<file path="config.mk">
export PLATFORM = ihp-sg13g2
export DESIGN_NAME = mult_share_arbiter
export DESIGN_NICKNAME = d
export VERILOG_FILES = /design/src/rtl/mult_share_arbiter.sv
export SDC_FILE = /design/constraint.sdc
export NUM_CORES = 1
export LEC_CHECK = 0
export BUFFER_PORTS_ARGS = -buffer_cell sg13g2_buf_2
export CORE_MARGIN = 22
export CORE_UTILIZATION = 46
export DETAILED_ROUTE_END_ITERATION = 6
export GPL_ROUTABILITY_DRIVEN = 0
export PLACE_DENSITY_LB_ADDON = 0.15
export SKIP_LAST_GASP = 1
export SYNTH_ARGS = -nofsm -noshare
export SYNTH_HDL_FRONTEND = slang
export SYNTH_SLANG_ARGS = --single-unit
</file>
<file path="constraint.sdc">
create_clock -name i_clk -period 1 [get_ports i_clk]
set_input_delay 0.25 -clock i_clk [delete_from_list [all_inputs] [get_ports i_clk]]
set_output_delay 0.25 -clock i_clk [all_outputs]
set_load 0.02 [all_outputs]
</file>
<file path="src/rtl/mult_share_arbiter.sv">
// Round-robin arbiter sharing one start/stop sequential multiplier among NREQ requesters.
// Optional WAIT-state timeout is compiled in when MULT_ARB_TIMEOUT_EN is defined.
module mult_share_arbiter #(
  parameter int unsigned NREQ    = 4,
  parameter int unsigned DW      = 8,
  parameter int unsigned TIMEOUT = 64
) (
  input  logic               i_clk,
  input  logic               i_rst,
  input  logic [NREQ-1:0]    i_req,
  input  logic [NREQ*DW-1:0] i_mltnd_val,
  input  logic [NREQ*DW-1:0] i_mlter_val,
  output logic [NREQ-1:0]    o_grant,
  output logic [NREQ-1:0]    o_done,
  output logic [2*DW-1:0]    o_product,
  output logic               o_timeout,
  output logic               o_busy,
  output logic               o_mul_start,
  output logic [DW-1:0]      o_mul_mltnd,
  output logic [DW-1:0]      o_mul_mlter,
  input  logic [2*DW-1:0]    i_mul_product,
  input  logic               i_mul_stop
);
  localparam int unsigned IW    = (NREQ > 1) ? $clog2(NREQ) : 1;
  localparam logic [IW:0] NreqW = (IW+1)'(NREQ);

  typedef enum logic [1:0] {StIdle, StLaunch, StWait, StDone} state_e;

  state_e          state_q, state_d;
  logic [IW-1:0]   ptr_q, ptr_d, idx_q, idx_d;
  logic [DW-1:0]   mltnd_q, mltnd_d, mlter_q, mlter_d;
  logic [2*DW-1:0] product_q, product_d;
  logic            stop_q, stop_rise;

  logic [IW:0]     cand, ptr_inc;
  logic [IW-1:0]   pick;
  logic            pick_vld;
  logic [DW-1:0]   sel_mltnd, sel_mlter;
  logic [NREQ-1:0] idx_oh;

  // First requester at or after the pointer, wrapping modulo NREQ.
  always_comb begin
    cand     = '0;
    pick     = ptr_q;
    pick_vld = 1'b0;
    for (int unsigned i = 0; i < NREQ; i++) begin
      cand = {1'b0, ptr_q} + (IW+1)'(i);
      if (cand >= NreqW) cand = cand - NreqW;
      for (int unsigned k = 0; k < NREQ; k++) begin
        if (!pick_vld && i_req[k] && (cand == (IW+1)'(k))) begin
          pick_vld = 1'b1;
          pick     = IW'(k);
        end
      end
    end
    ptr_inc = {1'b0, pick} + (IW+1)'(1);
    if (ptr_inc == NreqW) ptr_inc = '0;
  end

  always_comb begin
    sel_mltnd = '0;
    sel_mlter = '0;
    idx_oh    = '0;
    for (int unsigned k = 0; k < NREQ; k++) begin
      if (pick == IW'(k)) begin
        sel_mltnd = i_mltnd_val[k*DW +: DW];
        sel_mlter = i_mlter_val[k*DW +: DW];
      end
      idx_oh[k] = (idx_q == IW'(k));
    end
  end

  // Edge tracking runs in every state so a level left over from earlier work never completes.
  assign stop_rise = i_mul_stop & ~stop_q;

`ifdef MULT_ARB_TIMEOUT_EN
  localparam int unsigned CW = $clog2(TIMEOUT + 1);
  logic [CW-1:0] cnt_q, cnt_d;
  logic          to_q, to_d;
  logic          expire;

  assign expire    = (cnt_q == CW'(TIMEOUT - 1));
  assign o_timeout = (state_q == StDone) & to_q;
`else
  logic unused_timeout;
  assign unused_timeout = ^TIMEOUT;
  assign o_timeout      = 1'b0;
`endif

  always_comb begin
    state_d   = state_q;
    ptr_d     = ptr_q;
    idx_d     = idx_q;
    mltnd_d   = mltnd_q;
    mlter_d   = mlter_q;
    product_d = product_q;
`ifdef MULT_ARB_TIMEOUT_EN
    cnt_d     = cnt_q;
    to_d      = to_q;
`endif
    unique case (state_q)
      StIdle: begin
        if (pick_vld) begin
          idx_d   = pick;
          ptr_d   = ptr_inc[IW-1:0];
          mltnd_d = sel_mltnd;
          mlter_d = sel_mlter;
          state_d = StLaunch;
        end
      end
      StLaunch: begin
        state_d = StWait;
`ifdef MULT_ARB_TIMEOUT_EN
        cnt_d   = '0;
`endif
      end
      StWait: begin
        if (stop_rise) begin
          product_d = i_mul_product;
          state_d   = StDone;
`ifdef MULT_ARB_TIMEOUT_EN
          to_d      = 1'b0;
        end else if (expire) begin
          product_d = '0;
          to_d      = 1'b1;
          state_d   = StDone;
        end else begin
          cnt_d     = cnt_q + CW'(1);
`endif
        end
      end
      StDone:  state_d = StIdle;
      default: state_d = StIdle;
    endcase
  end

  always_ff @(posedge i_clk or negedge i_rst) begin
    if (!i_rst) begin
      state_q   <= StIdle;
      ptr_q     <= '0;
      idx_q     <= '0;
      mltnd_q   <= '0;
      mlter_q   <= '0;
      product_q <= '0;
      stop_q    <= 1'b0;
    end else begin
      state_q   <= state_d;
      ptr_q     <= ptr_d;
      idx_q     <= idx_d;
      mltnd_q   <= mltnd_d;
      mlter_q   <= mlter_d;
      product_q <= product_d;
      stop_q    <= i_mul_stop;
    end
  end

`ifdef MULT_ARB_TIMEOUT_EN
  always_ff @(posedge i_clk or negedge i_rst) begin
    if (!i_rst) begin
      cnt_q <= '0;
      to_q  <= 1'b0;
    end else begin
      cnt_q <= cnt_d;
      to_q  <= to_d;
    end
  end
`endif

  assign o_busy      = (state_q != StIdle);
  assign o_mul_start = (state_q == StLaunch);
  assign o_grant     = o_mul_start ? idx_oh : '0;
  assign o_done      = (state_q == StDone) ? idx_oh : '0;
  assign o_product   = product_q;
  assign o_mul_mltnd = mltnd_q;
  assign o_mul_mlter = mlter_q;

endmodule

</file>
==> out/qor.yml, run 1 <==
cells_and_area:
  nNetsFinal: 694
  drive_gt1_share_pct: 37.29
  fill_cells: 570
  n_antenna_cell: 0
  fin_cells: 606
  area.growth.synth_to_final_pct: 48.97
timing:
  drv_fanout: 0
  fin_crit_ns: 1.117
  rsz0062_at_grt: "true"
  finalWorstSetupSlack_ns: -0.1166
  fmax_mhz: 895.5
  slew_violations: 0
  timing.slew.headroom_pct: 91.01
  worst_pin_slew_ns: 0.2255
  finalHoldViolCount: 0
  setup_viol: 44
  finalCritPeriodShare_pct: 111.7
  clock_skew_ns: 0.006685
setup_path:
  endpoint_kind: "output pin"
  crit_type: "reg -> out"
  cp_max_fo: 4
  crit_path_start_kind: "flip-flop"
  r2r-end: "o_mul_mltnd[2]"
  crit_arrival_ns: 0.87
  rr_worst_depth: 7
  r2r_setup_slack_ns: -0.07
  critical_path_required_ns: 0.75
  r2r_start: "ptr_q[0]"
grt:
  track_usage_pct: 8.836
  antenna_found_initial: 0
  grt_max_degree: 9
  grt_pass1_vias: 3351
  grt_first_pass_wirelength_um: 22230
  overflow: 0
drt:
  ant_nets: 0
  vias_per_cell: 5.554
  dr.pass1.iters: 5
  wl_per_cell_um: 25.36
  drt_iter0_drc: 225
  drc: 0
  route.vias.total: 3366
  drt_wl_total_um: 15370
floorplan:
  core_area_um2: 11330
  die-area_um2: 22850
  initial_utilization_pct: 46.64
  tap_cells: 0
  rows: 28
  io_pins: 130
  dieHeight_um: 151.2
  fp.dieW_um: 151.2
yosys:
  yosysUniqueCellTypes: 27
  syn-num-nets: 474
  yosys.area.top_type: "dfrbpq_1"
  ys.flop_type: "dfrbpq_1"
  syn_avg_cell_area_um2: 13.65
  yosysWarnings: 1
  syn_inst: 387
  netlist_top_cells_area: "dfrbpq_1 36%, nand3_1 11%, o21ai_1 8.1%, a21oi_1 6.0%, inv_1 5.8%"
  synth-seq-cells: 39
  seq_area_frac_synth_pct: 36.16
  synth_top_area_share_pct: 36.16
  syn_area_um2: 5284
power:
  seq_power_share_pct: 38.2
  clkPwrFrac_pct: 7.7
  p_sw_share_pct: 34.02
  switching_power_mw: 3.063
  power_mw: 9.005
  pwr-share-comb_pct: 54.1
  vdd_ir_drop_max_mv: 9.893
  p_int_mw: 5.942
  p_per_area_nw_per_um2: 1144
  leakage_nw: 283.6
cts:
  cts-root-buf: "buf_4"
  cts_buffer_depth: 2
  clk_pin_slew_ns: 0.04
  h-tree-depth: 3
  cts_tree: "built"
  cts_buffers: 9
  cts_sinks: 39
  clk_latency_ns: 0.23
  ctsHoldBuffers: 0
hold_path:
  hp-start: "i_mul_stop"
  holdPathEnd: "stop_q"
  hold_path_class: "in -> reg"
  holdPathStages: 1
placement:
  portBuffers: 128
  dpl.cell_count: 575
  place_hpwl_um: 12460
run:
  maxCapViolCount: 0
status:
  outcome: "finished with violations"
  violations: "negative setup slack"
metrics by stage:
step / TNS (ns) / instance area, um2 / hold slack, ns / utilization [%] / worst slack (ns)
after floorplan: 0 / 5343 / 0.2822 / - / 0.0005943
after global placement: -3.378 / 7161 / 0.3092 / 63.21 / -0.2014
after detailed placement: -4.210 / 7161 / 0.3092 / 63.21 / -0.2514
after CTS: -1.547 / 7508 / 0.1079 / 66.27 / -0.1222
after global routing: -4.781 / 7871 / 0.09547 / 69.47 / -0.1912
final: -1.655 / 7871 / 0.1157 / 69.47 / -0.1166
synth_stat cells (9+ instances only):
cell type / count
nand3_1: 64
inv_1: 56
o21ai_1: 47
dfrbpq_1: 39
a21oi_1: 35
nand2_1: 25
a21o_1: 18
nand3b_1: 18
mux2_1: 16
buf_2: 14
buf_8: 10
nor2_1: 9
worst max-delay path by stage:
stage | startpoint | endpoint | slack (ns) | cells after the start
after floorplan | i_req[1] | o_mul_mlter[6] | 0.0006 | 8
after global placement | i_req[0] | o_mul_mltnd[4] | -0.20 | 9
final | state_q[1] | o_grant[1] | -0.12 | 5
after CTS | state_q[1] | o_grant[1] | -0.12 | 5
after global routing | state_q[1] | o_grant[2] | -0.19 | 5
after detailed placement | i_req[0] | o_mul_mltnd[2] | -0.25 | 9
power by group through the flow:
stage	Sequential, mW	Combinational [mW]	Clock, mW
6_report	3.44	4.87	0.695
5_1_grt	3.50	5.27	0.773
4_1_cts	3.40	4.50	0.707
3_5_place_dp	3.41	4.27	0
3_3_place_gp	3.38	4.19	0
2_1_floorplan	3.70	2.17	0
kinds of logic (layout without fill, tap and decap cells):
logic type,count (synthesis),after routing,synth area share (%)
compound gates,106,106,19.92
buf+inv,87,306,14.15
flops,39,39,36.16
mux,16,16,5.495
other cells,1,1,0.1374
simple gates,138,138,24.14
critical path: stages (launching register included):
cell and delay, ns:
dfrbpq_1 0.18, buf_2 0.08, nand2b_2 0.13, buf_2 0.11
nor2_2 0.07, buf_8 0.09
state kept, by name, summed over array words and instances (netlist names):
name,count
state_q,2
o_mul_mlter,8
ptr_q,2
o_product,16
stop_q,1
o_mul_mltnd,8
idx_q,2
cell usage in the layout, fill, tap and decap left out, types with 6 or more instances in the layout:
master / n
a21oi_2: 8
nand3b_1: 18
dfrbpq_1: 34
mux2_1: 16
buf_2: 140
nand2_1: 23
buf_1: 56
nor2_2: 6
buf_8: 31
nand3_1: 64
buf_4: 16
a21o_1: 18
a21oi_1: 29
o21ai_1: 47
inv_1: 56
buf_16: 6
layout make-up:
| cell class | count | area [um2] | share of cell area (%) |
|---|---|---|---|
| Timing Repair Buffer | 240 | 2781 | 35.34 |
| Multi-Input combinational cell | 260 | 2720 | 34.56 |
| Sequential cell | 39 | 1920 | 24.39 |
| Inverter | 56 | 306.6 | 3.896 |
| Clock buffer | 9 | 130.6 | 1.660 |
| Tie cell | 1 | 7.258 | 0.09221 |
| Clock inverter | 1 | 5.443 | 0.06916 |
metal layers:
metal   vias up  GRT usage, %  routed length [um]
Metal2     1463         23.48                8361
Metal1     1779             -                   -
Metal4        6             0                 438
Metal3      118         13.14                6551
Metal5        -             0                  20
timing repair:
| item | CTS | global route |
|---|---|---|
| pin swaps | 8 | 41 |
| setup buffers | 14 | 9 |
| gates resized for setup | 22 | 39 |
| endpoints found under the setup margin | 30 | 46 |
Note: power is estimated with default switching activity, not from simulation.
==> run 2: changes to the inputs <==
--- a/config.mk
+++ b/config.mk
@@ -11,6 +11,7 @@
 export DETAILED_ROUTE_END_ITERATION = 6
 export GPL_ROUTABILITY_DRIVEN = 0
 export PLACE_DENSITY_LB_ADDON = 0.15
+export SETUP_SLACK_MARGIN = 0.3
 export SKIP_LAST_GASP = 1
 export SYNTH_ARGS = -nofsm -noshare
 export SYNTH_HDL_FRONTEND = slang
==> out/qor.yml, run 2 (synthesized netlist as in run 1, its figures left out) <==
cts:
  cts_buffers: 9  # unchanged
  cts_tree: "built"
  h-tree-depth: 3  # unchanged
  cts_sinks: 39  # unchanged
  clk_pin_slew_ns: 0.04  # about the same
  ctsHoldBuffers: 0  # unchanged
  cts_buffer_depth: 2  # unchanged
  cts-root-buf: "buf_4"
  clk_latency_ns: 0.23  # about the same
drt:
  drt_iter0_drc: 214  # -4.9%
  dr.pass1.iters: 4  # -1
  vias_per_cell: 5.717  # +2.9%
  wl_per_cell_um: 26.44  # +4.3%
  ant_nets: 0  # unchanged
  routed-wl-metal3_um: 6586  # +0.53%
  wl_metal4_um: 788  # +80%
  route.vias.total: 3562  # +5.8%
  drc: 0  # unchanged
  metal2Wirelength_um: 9099  # +8.8%
  drt_wl_total_um: 16480  # +7.2%
  top_layer_used: "Metal4"
status:
  outcome: "finished with violations"
  violations: "negative setup slack"
hold_path:
  hp-start: "i_mul_stop"
  hold_path_class: "in -> reg"
grt:
  grt_pass1_vias: 3481  # +3.9%
  grt_first_pass_wirelength_um: 23850  # +7.3%
  track_usage_pct: 9.530  # +0.69 points
  overflow: 0  # unchanged
  antenna_found_initial: 0  # unchanged
  grt_max_degree: 9  # unchanged
timing:
  worst_pin_slew_ns: 0.2727  # +0.04718 ns
  finalCritPeriodShare_pct: 112.0  # +0.32 points
  fmax_mhz: 892.9  # -0.29%
  holdWs_ns: 0.1239  # +0.008213 ns
  finalWorstSetupSlack_ns: -0.1199  # -0.003239 ns
  clock_skew_ns: 0.007386  # +0.0007013 ns
  setup_viol: 30  # -32%
  fin_crit_ns: 1.120  # +0.003239 ns
  rsz0062_at_grt: "true"
  slew_violations: 0  # unchanged
  fin_setup_tns_ns: -2.093  # -0.4377 ns
  finalHoldViolCount: 0  # unchanged
  timing.slew.headroom_pct: 89.12  # -1.9 points
  drv_fanout: 0  # unchanged
power:
  p_per_area_nw_per_um2: 1243  # +8.7%
  vdd_ir_drop_max_mv: 12.56  # +27%
  leakage_nw: 262.1  # -7.6%
cells_and_area:
  area.growth.synth_to_final_pct: 62.84
  final_common_cell: "buf_2"
  final_cell_mix: "107 x buf_2, 74 x buf_1, 68 x buf_8"
  fin_util_pct: 75.94  # +6.5 points
  nNetsFinal: 706  # +1.7%
  drive_gt1_share_pct: 43.98  # +6.7 points
  largest_reg_flops: 16  # unchanged
  fin_cells: 623  # +2.8%
  n_antenna_cell: 0  # unchanged
floorplan:
  tap_cells: 0  # unchanged
  die-area_um2: 22850  # unchanged
  rows: 28  # unchanged
  core_area_um2: 11330  # unchanged
  initial_utilization_pct: 46.64  # unchanged
  fp.dieW_um: 151.2  # unchanged
  io_pins: 130  # unchanged
  dieHeight_um: 151.2  # unchanged
setup_path:
  critical_path_required_ns: 0.75  # about the same
  r2r_start: "state_q[0]"
  endpoint_kind: "output pin"
  crit_type: "reg -> out"
  crit_path_start_kind: "flip-flop"
  cp_max_fo: 6  # +2
  crit_arrival_ns: 0.87  # about the same
  critical_path.startpoint: "state_q[1]"
placement:
  portBuffers: 128  # unchanged
  place_hpwl_um: 12280  # -1.5%
  dpl.cell_count: 563  # -2.1%
run:
  maxCapViolCount: 0  # unchanged
-- run 2: cell types whose count changed in the layout (fill, tap and decap cells not counted), sizes merged --
cell / previous run / this run
buf: 249 / 266
-- run 2: where the power goes --
| group | internal [mW] | total, mW | switching (mW) |
|---|---|---|---|
| Clock | 0.389 | 0.766 | 0.376 |
| Combinational | 3.62 | 6.26 | 2.64 |
| Sequential | 3.25 | 3.67 | 0.429 |
-- run 2: worst max-delay path, cell delays in order, from the launching register on --
cell      delay, ns
dfrbpq_2       0.19
buf_8          0.07
nand2b_1       0.08
buf_4          0.10
nor3_2         0.08
buf_2          0.12
-- run 2: worst paths after layout --
path / end / slack [ns] / cells after the start
hold / removal: stop_q / 0.12 / 1
min in group asynchronous: o_mul_mlter[1] / 0.26 / 1
hold reg to reg: ptr_q[1] / 0.31 / 2
setup reg to reg: o_mul_mlter[0] / -0.11 / 9
max in group asynchronous: o_mul_mlter[3] / 0.40 / 2
setup / recovery: o_grant[0] / -0.12 / 5
-- run 2: layout make-up --
type                            instances  area, um2
Clock buffer                           14      166.9
Timing Repair Buffer                  252       3346
Sequential cell                        39       1976
Tie cell                                1      7.258
Fill cell                             499       2725
Inverter                               56      308.4
Clock inverter                          1      5.443
Multi-Input combinational cell        260       2794
-- run 2: through the flow --
step	setup WS [ns]	power, mW	cell area (um2)
detailed placement	-0.3984	7.384	6951
global route	-0.1887	11.22	8604
floorplan	0.0006320	6.031	5472
global placement	-0.2421	7.279	6944
finish	-0.1199	10.70	8604
CTS	-0.1086	10.28	8395
-- run 2: layer usage --
metal / up-vias / track usage [%]
Metal1: 1813 / -
Metal2: 1606 / 26.25
Metal3: 143 / 13.47
Metal4: 0 / 0
Metal5: - / 0
-- run 2: repair_timing --
item / CTS / global route
setup buffers: 32 / 13
gates resized for setup: 133 / 18
setup endpoints to repair: 79 / 79
pin swaps: 44 / 31
==> run 3: changes to the inputs <==
--- a/config.mk
+++ b/config.mk
@@ -6,11 +6,13 @@
 export NUM_CORES = 1
 export LEC_CHECK = 0
 export BUFFER_PORTS_ARGS = -buffer_cell sg13g2_buf_2
+export CAP_MARGIN = 20
 export CORE_MARGIN = 22
 export CORE_UTILIZATION = 46
 export DETAILED_ROUTE_END_ITERATION = 6
 export GPL_ROUTABILITY_DRIVEN = 0
 export PLACE_DENSITY_LB_ADDON = 0.15
+export RECOVER_POWER = 25
 export SETUP_SLACK_MARGIN = 0.3
 export SKIP_LAST_GASP = 1
 export SYNTH_ARGS = -nofsm -noshare
==> out/qor.yml, run 3 (synthesized netlist as in run 1, its figures left out) <==
status:
  violations: "negative setup slack"
  outcome: "finished with violations"
cells_and_area:
  n_antenna_cell: 0  # unchanged
  multi_input_area_um2: 2794  # unchanged
  final_common_cell: "buf_2"
  area.growth.synth_to_final_pct: 62.74  # about the same
  fill_cells: 500  # +0.20%
  stdcell_area_um2: 8598  # about the same
  drive_gt1_share_pct: 43.50  # -0.48 points
  regArea_um2: 1976  # unchanged
  final_cell_mix: "104 x buf_2, 77 x buf_1, 68 x buf_8"
  nNetsFinal: 706  # unchanged
  largest_reg_flops: 16  # unchanged
power:
  seq_power_share_pct: 34.4  # about the same
  vdd_ir_drop_max_mv: 12.55  # about the same
  power_mw: 10.69  # about the same
  p_per_area_nw_per_um2: 1243  # about the same
  switching_power_mw: 3.437  # -0.27%
  clkPwrFrac_pct: 7.2  # about the same
  p_sw_share_pct: 32.16  # -0.054 points
  pwr-share-comb_pct: 58.5  # about the same
  leakage_nw: 262.3  # about the same
  p_int_mw: 7.250  # about the same
grt:
  overflow: 0  # unchanged
  grt_pass1_vias: 3481  # unchanged
  grt_first_pass_wirelength_um: 23850  # unchanged
  antenna_found_initial: 0  # unchanged
  track_usage_pct: 9.530  # unchanged
  grt_max_degree: 9  # unchanged
drt:
  route.vias.total: 3547  # -0.42%
  vias_per_cell: 5.693  # -0.42%
  wl_metal4_um: 763  # -3.2%
  dr.pass1.iters: 4  # unchanged
  wl_per_cell_um: 26.33  # -0.44%
  drt_wl_total_um: 16400  # -0.44%
  metal2Wirelength_um: 9006  # -1.0%
  ant_nets: 0  # unchanged
  drc: 0  # unchanged
  drt_iter0_drc: 246  # +15%
  routed-wl-metal3_um: 6633  # +0.71%
  top_layer_used: "Metal4"
floorplan:
  initial_utilization_pct: 46.64  # unchanged
  core_area_um2: 11330  # unchanged
  io_pins: 130  # unchanged
  fp.dieW_um: 151.2  # unchanged
  dieHeight_um: 151.2  # unchanged
  tap_cells: 0  # unchanged
  rows: 28  # unchanged
  die-area_um2: 22850  # unchanged
cts:
  cts_buffer_depth: 2  # unchanged
  cts-root-buf: "buf_4"
  clk_latency_ns: 0.23  # about the same
  h-tree-depth: 3  # unchanged
  clk_pin_slew_ns: 0.04  # about the same
  cts_tree: "built"
  cts_buffers: 9  # unchanged
  cts_sinks: 39  # unchanged
timing:
  timing.slew.headroom_pct: 89.43  # +0.31 points
  fin_crit_ns: 1.119  # -0.001072 ns
  setup_viol: 30  # unchanged
  slew_violations: 0  # unchanged
  finalHoldViolCount: 0  # unchanged
  fmax_mhz: 893.8  # about the same
  finalCritPeriodShare_pct: 111.9  # about the same
  rsz0062_at_grt: "true"
  drv_fanout: 0  # unchanged
  finalWorstSetupSlack_ns: -0.1188  # +0.001072 ns
  clock_skew_ns: 0.006292  # -0.001094 ns
  worst_pin_slew_ns: 0.2649  # -0.007764 ns
setup_path:
  cp_slowest_cell: "dfrbpq_2"
  crit_arrival_ns: 1.22  # +0.35 ns
  r2r_setup_slack_ns: -0.12  # about the same
  path_cells: "buf_8, nand2_2, and3_1, o21ai_1, buf_2, buf_1, nand3_1, nand3_1"
  worst_path_largest_cell_delay_ns: 0.27  # +0.08 ns
  rr_worst_depth: 8  # -1
  path_common_cell: "nand3_1"
  endpoint_kind: "flip-flop"
  r2r_start: "ptr_q[0]"
  crit_type: "reg -> reg"
  cp_max_fo: 8  # +2
  r2r-end: "o_mul_mlter[0]"
  crit_path_start_kind: "flip-flop"
  critical_path_required_ns: 1.11  # +0.36 ns
hold_path:
  hold_path_class: "in -> reg"
  holdPathEnd: "stop_q"
  holdPathStages: 1  # unchanged
  hp-start: "i_mul_stop"
placement:
  dp_slack_ns: -0.3984  # unchanged
  portBuffers: 128  # unchanged
  place_hpwl_um: 12280  # unchanged
  place_area_um2: 6951  # unchanged
run:
  maxCapViolCount: 0  # unchanged
[run 3: area by class of cell]
type	instances	share of cell area, %
timing repair buffer	252	38.85
multi-input combinational	260	32.50
sequential	39	22.98
inverter	56	3.587
clock buffer	14	1.941
tie	1	0.08441
clock inverter	1	0.06330
[run 3: per-layer routing]
metal / track usage (%) / vias up
Metal1: - / 1811
Metal2: 26.25 / 1611
Metal3: 13.47 / 125
Metal4: 0 / 0
Metal5: 0 / -
[run 3: power groups by stage]
stage,Combinational [mW],Clock [mW],Sequential [mW]
final,6.25,0.766,3.67
after floorplan,2.32,0,3.71
after global routing,6.67,0.834,3.72
after global placement,3.90,0,3.38
after detailed placement,3.98,0,3.40
after CTS,5.88,0.771,3.63
[run 3: what timing repair did]
action	in CTS	in global routing
setup buffers	32	13
hold buffers	0	0
resized for setup	133	18
gates cloned	0	0
endpoints found under the setup margin	79	79
hold endpoints to repair	0	0
pin swaps	44	31
[run 3: through the flow]
stage / hold WS, ns / TNS [ns] / std cells / utilization, %
6_report: 0.1325 / -2.067 / 623 / 75.90
5_1_grt: 0.1134 / -4.349 / 623 / 75.90
4_1_cts: 0.1161 / -1.454 / 610 / 74.10
3_5_place_dp: 0.3009 / -5.228 / 563 / 61.35
3_3_place_gp: 0.2929 / -3.784 / 562 / 61.29
2_1_floorplan: 0.2822 / 0 / 387 / -
[run 3: worst max path at each step]
stage | from | endpoint | slack [ns] | depth (start not counted)
after floorplan | i_req[1] | o_mul_mlter[6] | 0.0006 | 8
after global placement | i_req[3] | o_mul_mltnd[2] | -0.24 | 8
after detailed placement | i_req[0] | o_mul_mltnd[2] | -0.40 | 9
after CTS | state_q[1] | o_grant[0] | -0.11 | 5
after global routing | state_q[1] | o_grant[0] | -0.19 | 5
final | ptr_q[0] | o_mul_mlter[0] | -0.12 | 8
[run 3: worst max-delay path, delay by kind of cell, from the launching register on]
kind / cells / cell delay [ns]
and+or+nand+nor: 4 / 0.30
AOI/OAI and AO/OA: 1 / 0.10
DFF: 1 / 0.27
buffers and inverters: 3 / 0.33
